## src/rtl/serial_add_ctrl_pkg.sv

```systemverilog
// Shared definitions for the bit-serial adder controller: FSM encoding and default width.
package serial_add_ctrl_pkg;

   localparam int DEFAULT_WIDTH = 8;

   typedef enum logic [1:0] {
      IDLE = 2'd0,
      RUN  = 2'd1,
      DONE = 2'd2
   } state_t;

endpackage

```

## src/rtl/serial_add_ctrl_cell.sv

```systemverilog
// One-bit full adder cell built from two half adders; purely combinational.
module half_adder (
   input  logic x,
   input  logic y,
   output logic s,
   output logic c
);
   assign s = x ^ y;
   assign c = x & y;
endmodule

module bit_adder_cell (
   input  logic x,
   input  logic y,
   input  logic cin,
   output logic s,
   output logic cout
);
   logic w_s1;
   logic w_c1;
   logic w_c2;

   half_adder u_ha0 (.x(x),    .y(y),   .s(w_s1), .c(w_c1));
   half_adder u_ha1 (.x(w_s1), .y(cin), .s(s),    .c(w_c2));

   assign cout = w_c1 | w_c2;
endmodule

```

## src/rtl/serial_add_ctrl.sv

```systemverilog
// Bit-serial adder controller: sequences one full-adder cell LSB first over WIDTH cycles.
module serial_add_ctrl
   import serial_add_ctrl_pkg::*;
#(
   parameter int WIDTH = DEFAULT_WIDTH
) (
   input  logic             clk,
   input  logic             rst,
   input  logic             start,
   input  logic [WIDTH-1:0] a,
   input  logic [WIDTH-1:0] b,
   output logic             busy,
   output logic             done,
   output logic [WIDTH-1:0] sum,
   output logic             carry_out
);

   localparam int             CW   = $clog2(WIDTH);
   localparam logic [CW-1:0]  LAST = CW'(WIDTH - 1);

   state_t           r_state;
   state_t           w_state_nxt;
   logic [WIDTH-1:0] r_opa;
   logic [WIDTH-1:0] r_opb;
   logic [WIDTH-1:0] r_sum;
   logic [CW-1:0]    r_cnt;
   logic             r_c;
   logic             r_cout;
   logic             r_busy;
   logic             r_done;
   logic             w_s;
   logic             w_cnext;
   logic             w_last;

   assign w_last = (r_cnt == LAST);

   bit_adder_cell u_cell (
      .x    (r_opa[0]),
      .y    (r_opb[0]),
      .cin  (r_c),
      .s    (w_s),
      .cout (w_cnext)
   );

   always_ff @(posedge clk or posedge rst) begin
      if (rst) r_state <= IDLE;
      else     r_state <= w_state_nxt;
   end

   always_comb begin
      w_state_nxt = r_state;
      case (r_state)
         IDLE:    if (start)  w_state_nxt = RUN;
         RUN:     if (w_last) w_state_nxt = DONE;
         DONE:    w_state_nxt = IDLE;
         default: w_state_nxt = IDLE;
      endcase
   end

   // busy/done are registered from the next state so they line up with r_state without decode glitches
   always_ff @(posedge clk or posedge rst) begin
      if (rst) begin
         r_busy <= 1'b0;
         r_done <= 1'b0;
      end else begin
         r_busy <= (w_state_nxt != IDLE);
         r_done <= (w_state_nxt == DONE);
      end
   end

   always_ff @(posedge clk or posedge rst) begin
      if (rst) begin
         r_opa  <= '0;
         r_opb  <= '0;
         r_sum  <= '0;
         r_cnt  <= '0;
         r_c    <= 1'b0;
         r_cout <= 1'b0;
      end else begin
         case (r_state)
            IDLE: begin
               if (start) begin
                  r_opa  <= a;
                  r_opb  <= b;
                  r_sum  <= '0;
                  r_cnt  <= '0;
                  r_c    <= 1'b0;
                  r_cout <= 1'b0;
               end
            end
            RUN: begin
               r_sum <= {w_s, r_sum[WIDTH-1:1]};
               r_opa <= {1'b0, r_opa[WIDTH-1:1]};
               r_opb <= {1'b0, r_opb[WIDTH-1:1]};
               r_c   <= w_cnext;
               // counter parks at WIDTH-1 on the last bit so it never wraps
               if (w_last) r_cout <= w_cnext;
               else        r_cnt  <= r_cnt + 1'b1;
            end
            default: ;
         endcase
      end
   end

   assign busy      = r_busy;
   assign done      = r_done;
   assign sum       = r_sum;
   assign carry_out = r_cout;

endmodule

```

## config.mk

```make
export PLATFORM = ihp-sg13g2
export DESIGN_NAME = serial_add_ctrl
export DESIGN_NICKNAME = d
export VERILOG_FILES = /design/src/rtl/serial_add_ctrl_pkg.sv /design/src/rtl/serial_add_ctrl_cell.sv /design/src/rtl/serial_add_ctrl.sv
export SDC_FILE = /design/constraint.sdc
export NUM_CORES = 1
export LEC_CHECK = 0
export ABC_CLOCK_PERIOD_IN_PS = 1200
export BUFFER_PORTS_ARGS = -buffer_cell sg13g2_buf_4
export CAP_MARGIN = 20
export CORE_MARGIN = 24
export CORE_UTILIZATION = 30
export CTS_BUF_LIST = sg13g2_buf_4 sg13g2_buf_8 sg13g2_buf_16
export DETAILED_ROUTE_END_ITERATION = 12
export GPL_TIMING_DRIVEN = 0
export PLACE_DENSITY = 0.6
export SLEW_MARGIN = 20
export SYNTH_ARGS = -nofsm -noshare
export SYNTH_HDL_FRONTEND = slang
export SYNTH_SLANG_ARGS = --single-unit
```

## constraint.sdc

```tcl
create_clock -name clk -period 1.2 [get_ports clk]
set_input_delay 0.36 -clock clk [delete_from_list [all_inputs] [get_ports clk]]
set_output_delay 0.36 -clock clk [all_outputs]
set_load 0.03 [all_outputs]
```

==> parameters.txt, run 1 <==
Parameter                              Value

Run status
  Status    finished, final reports clean

Timing
  Slew at the pin closest to its max-slew limit    242 ps
  Min cycle time layout    1080 ps
  Worst-case headroom to the max-slew limit    90.4%
  Fmax    928 MHz
  Final setup TNS    0 ps
  Max-slew violation count    0
  Number of max-fanout violations in the final report    0
  Unrepaired setup endpoints after global routing    no
  Final number of hold-violating endpoints    0
  Final clock period utilization by the worst path    89.8%
  Endpoints failing setup    0
  Layout Skew    4.07 ps

Hold path
  Worst Hold Path Cells    2
  Hold Crit Class    register to register

Clock network
  TritonCTS clock tree    built
  Total CTS buffers    9
  # hold bufs at CTS    0
  TritonCTS sink count    32
  Worst skew pair latency    220 ps
  H-tree Lvls    3
  Clock tree root buffer cell    sg13g2_buf_4
  Clk buf depth    2
  Clock input transition at the sequential cells of the worst setup and hold paths    40 ps

Setup path
  Critical path arrival    1170 ps
  Peak fanout along the critical path    8
  Startpoint type of the worst setup path    register
  Type of the setup path with the least slack    register to register
  CP required    1290 ps
  Number of cells on the worst reg-to-reg path    6
  CP Capture Type    register

Synth
  Synthesized area per cell    18.2 um2
  Yosys cell types    25
  Number of warnings printed during yosys synthesis    1
  Main synth FF type    sg13g2_dfrbpq_1
  Top-count cell post-synth    sg13g2_o21ai_1
  Most common library cells after synthesis    sg13g2_o21ai_1 (44), sg13g2_dfrbpq_1 (32), sg13g2_a22oi_1 (16)
  Leading post-synthesis cells by cell area    sg13g2_dfrbpq_1 (57%), sg13g2_o21ai_1 (15%), sg13g2_a22oi_1 (6.3%)
  Synth Register Bits    32
  Synth Cell Area    2750 um2
  Syn Inst Count    151
  Net Count, Synth    170
  Cell type with the highest aggregate area in the netlist    sg13g2_dfrbpq_1
  Post-synth top area share    57.0%
  Sequential area share after synthesis    57.0%

Place
  Buffers added on ports    29
  Cell area reported after detailed placement    3280 um2
  Final GP Congestion    0.476
  Total half-perimeter wirelength after legalization and detailed placement    4.16 mm

Pwr
  Int Pwr    0.00304 W
  Net switching share of the total power    28.7%
  Net Sw Power    0.00123 W
  Clock share of power    12.2%
  Combinational share of power    34.4%
  Total Power    0.00426 W
  Portion of total power attributed to sequential cells    53.4%
  Pleak    348 nW
  Cell Pwr Density    1250 nW/um2
  Worst-case vdd ir drop    14100 uV

Layout
  Nets    225
  Proportion of layout cells with a drive suffix above 1    24.5%
  Count of antenna diodes in the layout    0
  Area Overhead vs Synth    24.1%
  Final cell area excluding filler cells    3410 um2

Die
  Area of the die    20700 um2
  Placement row count    24
  Core Box Area    8670 um2
  I/O pin cnt    30
  Tap Count    0
  Initial standard-cell utilization of the core    31.8%
  Die extent in y    144 um
  Die width    144 um

Global route
  Overall global routing resource usage    3.98%
  Number of antenna violations at the first check in global routing    0
  Global-route wire length before repair    8.51 mm
  Global route overflow    0
  Largest net degree at the start of global routing    9
  Via count of the first global-routing pass    1339

Routing
  Number of DRC markers after the initial detailed-route iteration    88
  DR WL/cell    27.0 um
  DRC violations left    0
  Mean number of vias per cell    6.05
  Number of vias in the routed layout    1234
  Number of nets still failing antenna checks after routing    0
  Overall routed net length    5.51 mm
  Detailed-router iteration count before antenna repair    4

Flow run
  Maximum capacitance violations    0
layer usage:
layer | vias up | GRT usage [%] | wire length (um) | share of wire (%)
Metal1 | 665 | - | - | -
Metal2 | 563 | 8.40 | 2560 | 46
Metal3 | 6 | 7.55 | 2870 | 52
Metal4 | 0 | 0 | 78 | 1.4
Metal5 | - | 0 | 0 | 0
kinds of logic (layout without fill, tap and decap cells):
kind of cell / Yosys count / after routing / synth area share [%]
AO/OA/AOI/OAI: 66 / 66 / 23.3
XOR/XNOR: 2 / 2 / 1.05
buffers and inverters: 24 / 77 / 10.1
flip-flops: 32 / 32 / 57.0
AND/OR/NAND/NOR: 27 / 27 / 8.64
registers in the layout, summed over array words and instances, names as in the netlist:
signal	flops
busy	1
carry_out	1
done	1
r_c	1
r_cnt	3
r_opa	8
r_opb	8
r_state	1
sum	8
final timing paths:
check / from / end / slack [ps]
setup / recovery: r_state[0] / r_opa[5] / 120
hold / removal: r_opb[3] / r_opb[3] / 300
setup reg to reg: r_state[0] / r_opa[5] / 120
hold reg to reg: r_opb[3] / r_opb[3] / 300
max in group asynchronous: rst / sum[0] / 170
min in group asynchronous: rst / sum[7] / 480
layout make-up:
cell class | count | area (um2)
plain buffers | 10 | 200
repair buffers | 44 | 532
multi-input cells | 95 | 907
inverters | 14 | 78.0
clock buffers | 9 | 131
flip-flops and latches | 32 | 1570
fillers | 555 | 5250
cell usage in the layout, fill, tap and decap left out, drive strengths merged, types with 2 or more instances in the layout:
cell type	netlist	layout
a21o	2	2
a21oi	3	3
a22oi	16	16
buf	10	63
dfrbpq	32	32
inv	14	14
nand2	10	10
nand2b	3	3
nand3	4	4
nor2	3	3
nor2b	3	3
o21ai	44	44
worst max-delay path, cell delays in order (launching register included):
cell and delay [ps]:
sg13g2_dfrbpq_1 200, sg13g2_buf_16 90, sg13g2_nor2b_2 130, sg13g2_buf_8 120, sg13g2_buf_1 190, sg13g2_a22oi_1 100
sg13g2_o21ai_1 110
stage by stage:
stage,std cells,setup slack (ps),utilization [%],hold WS (ps)
after CTS,204,81.9,39.4,297
after floorplan,151,78.1,-,271
after detailed placement,195,-82.9,37.9,287
final,204,123,39.4,298
after global routing,204,34.5,39.4,314
after global placement,180,-235,36.6,281
power by group through the flow:
stage                     registers (W)  logic, W  clock network [W]
final                           0.00228   0.00147           0.000519
after global placement          0.00228   0.00139                  0
after detailed placement        0.00229   0.00147                  0
after CTS                       0.00228   0.00148           0.000534
after floorplan                 0.00238  0.000865                  0
after global routing            0.00232   0.00162           0.000574
timing repair:
| item | 4_1_cts | 5_1_grt |
|---|---|---|
| hold endpoints to repair | 0 | 0 |
| setup buffers | 0 | 0 |
| endpoints found under the setup margin | 0 | 8 |
| resized for setup | 0 | 1 |
Power figures use the tool's default switching activity.
==> run 2, diff against run 1 <==
--- a/config.mk
+++ b/config.mk
@@ -5,6 +5,7 @@
 export SDC_FILE = /design/constraint.sdc
 export NUM_CORES = 1
 export LEC_CHECK = 0
+export ABC_AREA = 1
 export ABC_CLOCK_PERIOD_IN_PS = 1200
 export BUFFER_PORTS_ARGS = -buffer_cell sg13g2_buf_4
 export CAP_MARGIN = 20
==> run 2 against run 1 <==
Sequential share of layout area increased by 0.37 points. Die area decreased by 0.13%. Worst hold slack got worse by 2.4 ps. Clock power about the same. Synthesized cell count increased by 9.3%. Combinational power decreased by 7%. Sequential power about the same. Largest power group unchanged. Global-route usage decreased by 0.097 points. Maximum frequency increased by 3.8%. Clock-buffer cell count unchanged.
==> parameters.txt, run 2 <==
Parameter                              Value

Run status
  Status    finished, final reports clean

Setup path
  Crit path buf inv count    4
  CP Capture Type    register
  Type of the setup path with the least slack    register to register
  Critical path, cell by cell    inv_2 > nand2_2 > inv_2 > buf_8 > buf_1 > o21ai_1 > a22oi_1
  Number of cells on the worst reg-to-reg path    7
  Endpoint of the worst register-to-register path    r_cnt[2]
  Startpoint type of the worst setup path    register
  Setup slack on the worst flop-to-flop path    160 ps
  Endpoint of the worst setup timing path    r_cnt[2]
  Crit-path most repeated cell    sg13g2_inv_2
  Worst stage delay on the critical path    190 ps
  CP required    1290 ps
  Worst path slowest cell    sg13g2_dfrbpq_1
  Critical path arrival    1120 ps
  Family with the most delay on the worst path    buffers and inverters
  Peak fanout along the critical path    8
  Reg-to-reg critical path startpoint    done
  Critical path origin    done
  Logic depth of the worst setup path including buffers    7

Synth
  Yosys cell types    20
  Main synth FF type    sg13g2_dfrbpq_1
  Synth Register Bits    32
  Net Count, Synth    184
  Synth Cell Area    2750 um2
  Top-count cell post-synth    sg13g2_dfrbpq_1
  Most common library cells after synthesis    sg13g2_dfrbpq_1 (32), sg13g2_nand2_1 (24), sg13g2_nor2_1 (21)
  Synthesized area per cell    16.6 um2
  Cell type with the highest aggregate area in the netlist    sg13g2_dfrbpq_1
  Syn Inst Count    165
  Sequential area share after synthesis    57.1%
  Leading post-synthesis cells by cell area    sg13g2_dfrbpq_1 (57%), sg13g2_nor3_1 (6.6%), sg13g2_nand2_1 (6.3%)
  Post-synth top area share    57.1%
  Number of warnings printed during yosys synthesis    1

Die
  I/O pin cnt    30
  Core Box Area    8670 um2
  Placement row count    24
  Area of the die    20600 um2
  Die width    144 um
  Tap Count    0
  Die extent in y    144 um
  Initial standard-cell utilization of the core    31.7%

Timing
  Worst-case headroom to the max-slew limit    90.7%
  Unrepaired setup endpoints after global routing    no
  Min cycle time layout    1040 ps
  Final setup TNS    0 ps
  Fmax    964 MHz
  Final number of hold-violating endpoints    0
  Max-slew violation count    0
  Slew at the pin closest to its max-slew limit    232 ps
  Final clock period utilization by the worst path    86.5%
  Endpoints failing setup    0
  Worst setup slack after layout    162 ps
  Number of max-fanout violations in the final report    0
  Layout Skew    5.05 ps

Global route
  Number of antenna violations at the first check in global routing    0
  Largest net degree at the start of global routing    9
  Global-route wire length before repair    8.24 mm
  Global route overflow    0
  Via count of the first global-routing pass    1263
  Overall global routing resource usage    3.88%

Pwr
  Worst-case vdd ir drop    13900 uV
  Pleak    350 nW
  Cell Pwr Density    1230 nW/um2

Routing
  Number of vias in the routed layout    1161
  Metal2 Routed Length    2.80 mm
  Detailed-router iteration count before antenna repair    4
  Routed Metal4 length    95 um
  DRC violations left    0
  DR WL/cell    24.7 um
  Highest Signal Layer    Metal4
  Routed wire length on Metal3    2.40 mm
  Mean number of vias per cell    5.40
  Number of nets still failing antenna checks after routing    0
  Overall routed net length    5.30 mm
  Number of DRC markers after the initial detailed-route iteration    78

Clock network
  # Post-CTS Setup Buffers    0
  Post_cts resized    0
  H-tree Lvls    3
  TritonCTS sink count    32
  Clk buf depth    2
  TritonCTS clock tree    built
  # hold bufs at CTS    0
  Clock tree root buffer cell    sg13g2_buf_4
  Worst skew pair latency    220 ps
  Clock input transition at the sequential cells of the worst setup and hold paths    40 ps
  Total CTS buffers    9

Hold path
  Hold Crit Class    register to register

Place
  Post-Place Setup Slack    -96.5 ps
  Total half-perimeter wirelength after legalization and detailed placement    4.23 mm
  Final GP Congestion    0.465
  Buffers added on ports    29

Layout
  Proportion of layout cells with a drive suffix above 1    31.2%
  Nets    236
  Area Overhead vs Synth    23.3%
  Most common cell after layout, fill and taps aside    sg13g2_buf_4
  Commonest non-fill, non-tap cells in the layout    sg13g2_buf_4 (38), sg13g2_dfrbpq_1 (32), sg13g2_nand2_1 (24)
  Count of antenna diodes in the layout    0
  Layout Utilization    39.1%

Flow run
  Maximum capacitance violations    0
[run 2: kinds of logic after synthesis]
logic type | count (synthesis) | share of synthesized area (%)
AND/OR/NAND/NOR | 94 | 31.1
AO/OA/AOI/OAI | 14 | 4.69
buffers and inverters | 25 | 7.13
flip-flops | 32 | 57.1
[run 2: final cells by class]
cell class | count | area (um2)
Timing Repair Buffer | 41 | 510
Buffer | 7 | 88.9
Fill cell | 551 | 5280
Multi-Input combinational cell | 108 | 983
Sequential cell | 32 | 1570
Clock buffer | 9 | 131
Inverter | 18 | 107
[run 2: stage by stage]
| stage | hold slack (ps) | power, W | cells | area, um2 |
|---|---|---|---|---|
| after floorplan | 269 | 0.00319 | 165 | 2750 |
| after global placement | 285 | 0.00362 | 194 | 3170 |
| after detailed placement | 291 | 0.00370 | 206 | 3260 |
| after CTS | 301 | 0.00423 | 215 | 3390 |
| after global routing | 291 | 0.00446 | 215 | 3390 |
| final | 295 | 0.00418 | 215 | 3390 |
[run 2: worst min path at each step]
stage / startpoint / to / depth (start not counted)
2_1_floorplan: r_opa[7] / r_opa[7] / 2
3_3_place_gp: r_cnt[2] / r_cnt[2] / 2
3_5_place_dp: sum[0] / sum[0] / 2
4_1_cts: a[7] / r_opa[7] / 3
5_1_grt: a[7] / r_opa[7] / 3
6_report: sum[0] / sum[0] / 2
[run 2: tightest hold or removal path, delay by kind of cell (launching register included)]
family           cells  cell delay [ps]
flip-flops           1              180
AND/OR/NAND/NOR      1               40
AO/OA/AOI/OAI        1               40
[run 2: per-layer routing]
layer	track usage, %	vias to the layer above
Metal5	0	-
Metal4	0	0
Metal3	6.26	18
Metal2	9.63	484
Metal1	-	659
[run 2: where the power goes]
group	internal, W	switching, W	total (W)
Sequential	0.00211	0.000189	0.00230
Combinational	0.000602	0.000757	0.00136
Clock	0.000274	0.000247	0.000521
==> run 3, diff against run 2 <==
--- a/config.mk
+++ b/config.mk
@@ -10,11 +10,11 @@
 export BUFFER_PORTS_ARGS = -buffer_cell sg13g2_buf_4
 export CAP_MARGIN = 20
 export CORE_MARGIN = 24
-export CORE_UTILIZATION = 30
+export CORE_UTILIZATION = 25
 export CTS_BUF_LIST = sg13g2_buf_4 sg13g2_buf_8 sg13g2_buf_16
 export DETAILED_ROUTE_END_ITERATION = 12
 export GPL_TIMING_DRIVEN = 0
-export PLACE_DENSITY = 0.6
+export PLACE_DENSITY = 0.53
 export SLEW_MARGIN = 20
 export SYNTH_ARGS = -nofsm -noshare
 export SYNTH_HDL_FRONTEND = slang
==> run 3 against run 2 <==
Sequential share of layout area hardly changed. Register-to-register slack lost 20 ps. Routed wire length fell by 1.3%. Critical endpoint is now r_cnt[1]. Global-route usage fell by 0.60 points. First-iteration DRC count down 41%.
==> parameters.txt, run 3 (same netlist as run 2, synthesis figures left out) <==
Parameter                              Value

Timing
  Min cycle time layout    1070 ps
  Layout Skew    2.35 ps
  Endpoints failing setup    0
  Final setup TNS    0 ps
  Final clock period utilization by the worst path    89.2%
  Unrepaired setup endpoints after global routing    no
  Number of max-fanout violations in the final report    0
  Final number of hold-violating endpoints    0
  Max-slew violation count    0
  Slew at the pin closest to its max-slew limit    238 ps
  Worst hold slack    300 ps
  Worst-case headroom to the max-slew limit    90.5%
  Fmax    935 MHz

Die
  Die width    153 um
  Tap Count    0
  Initial standard-cell utilization of the core    25.7%
  Placement row count    27
  Die extent in y    153 um
  Core Box Area    10700 um2
  I/O pin cnt    30
  Area of the die    23400 um2

Global route
  Largest net degree at the start of global routing    9
  Overall global routing resource usage    3.28%
  Via count of the first global-routing pass    1304
  Number of antenna violations at the first check in global routing    0
  Global-route wire length before repair    8.20 mm
  Global route overflow    0

Clock network
  TritonCTS sink count    32
  H-tree Lvls    3
  Clock tree root buffer cell    sg13g2_buf_4
  Total CTS buffers    9
  Worst skew pair latency    220 ps
  # hold bufs at CTS    0
  Post_cts resized    0
  Clock input transition at the sequential cells of the worst setup and hold paths    40 ps
  Clk buf depth    2
  TritonCTS clock tree    built
  # Post-CTS Setup Buffers    0

Pwr
  Total Power    0.00416 W
  Worst-case vdd ir drop    11100 uV
  Pleak    474 nW
  Cell Pwr Density    1230 nW/um2

Layout
  Area Overhead vs Synth    23.2%
  Count of antenna diodes in the layout    0
  Commonest non-fill, non-tap cells in the layout    sg13g2_buf_4 (38), sg13g2_dfrbpq_1 (32), sg13g2_nand2_1 (24)
  Proportion of layout cells with a drive suffix above 1    30.7%
  Filler-free cell count of the finished design    215
  Most common cell after layout, fill and taps aside    sg13g2_buf_4
  Nets    236
  Layout Utilization    31.7%

Setup path
  CP Capture Type    async pin
  Peak fanout along the critical path    8
  CP required    1240 ps
  Type of the setup path with the least slack    input port to async pin
  Critical path arrival    1110 ps
  Startpoint type of the worst setup path    input port

Run status
  Status    finished, final reports clean

Hold path
  Hold Crit Class    register to register

Place
  Final GP Congestion    0.476
  Buffers added on ports    29
  Number of placed cells counting well taps    206
  Total half-perimeter wirelength after legalization and detailed placement    4.13 mm

Routing
  Mean number of vias per cell    5.40
  DRC violations left    0
  Number of nets still failing antenna checks after routing    0
  Overall routed net length    5.23 mm
  Detailed-router iteration count before antenna repair    3
  Number of DRC markers after the initial detailed-route iteration    46
  DR WL/cell    24.3 um
  Number of vias in the routed layout    1160

Flow run
  Maximum capacitance violations    0
## run 3: changes by cell type in the layout (fill, tap and decap cells not counted)
cell	before	now
sg13g2_buf_2	4	3
sg13g2_buf_1	13	14
## run 3: final timing paths
check | startpoint | to | slack, ps | cells past startpoint
setup reg to reg | done | r_opb[0] | 140 | 9
setup / recovery | rst | r_cnt[1] | 130 | 5
max in group clk | done | r_opb[0] | 140 | 9
hold / removal | sum[0] | sum[0] | 300 | 2
hold reg to reg | sum[0] | sum[0] | 300 | 2
min in group asynchronous | rst | sum[7] | 500 | 3
## run 3: metrics by stage
stage | instance area, um2 | setup slack [ps]
4_1_cts | 3390 | 93.6
3_3_place_gp | 3170 | -268
5_1_grt | 3390 | 21.1
2_1_floorplan | 2750 | 78.1
3_5_place_dp | 3260 | -139
6_report | 3390 | 130
## run 3: metal layers
layer,wire (um),track usage (%),vias to the layer above
Metal4,35,0,0
Metal5,0,0,-
Metal3,2370,5.31,6
Metal2,2830,8.10,497
Metal1,-,-,657
## run 3: area by class of cell
| class | count | area (um2) |
|---|---|---|
| clock buffers | 9 | 131 |
| plain buffers | 7 | 88.9 |
| repair buffers | 41 | 508 |
| multi-input cells | 108 | 983 |
| fillers | 717 | 7290 |
| inverters | 18 | 107 |
| flip-flops and latches | 32 | 1570 |
## run 3: worst max-delay path, cell delays in order
cell	delay, ps
sg13g2_buf_4	60
sg13g2_inv_1	30
sg13g2_buf_1	140
sg13g2_buf_1	250
sg13g2_buf_1	270
## run 3: power breakdown
part | total, W | switching (W) | internal [W]
Combinational | 0.00135 | 0.000752 | 0.000600
Clock | 0.000516 | 0.000242 | 0.000273
Sequential | 0.00229 | 0.000185 | 0.00211
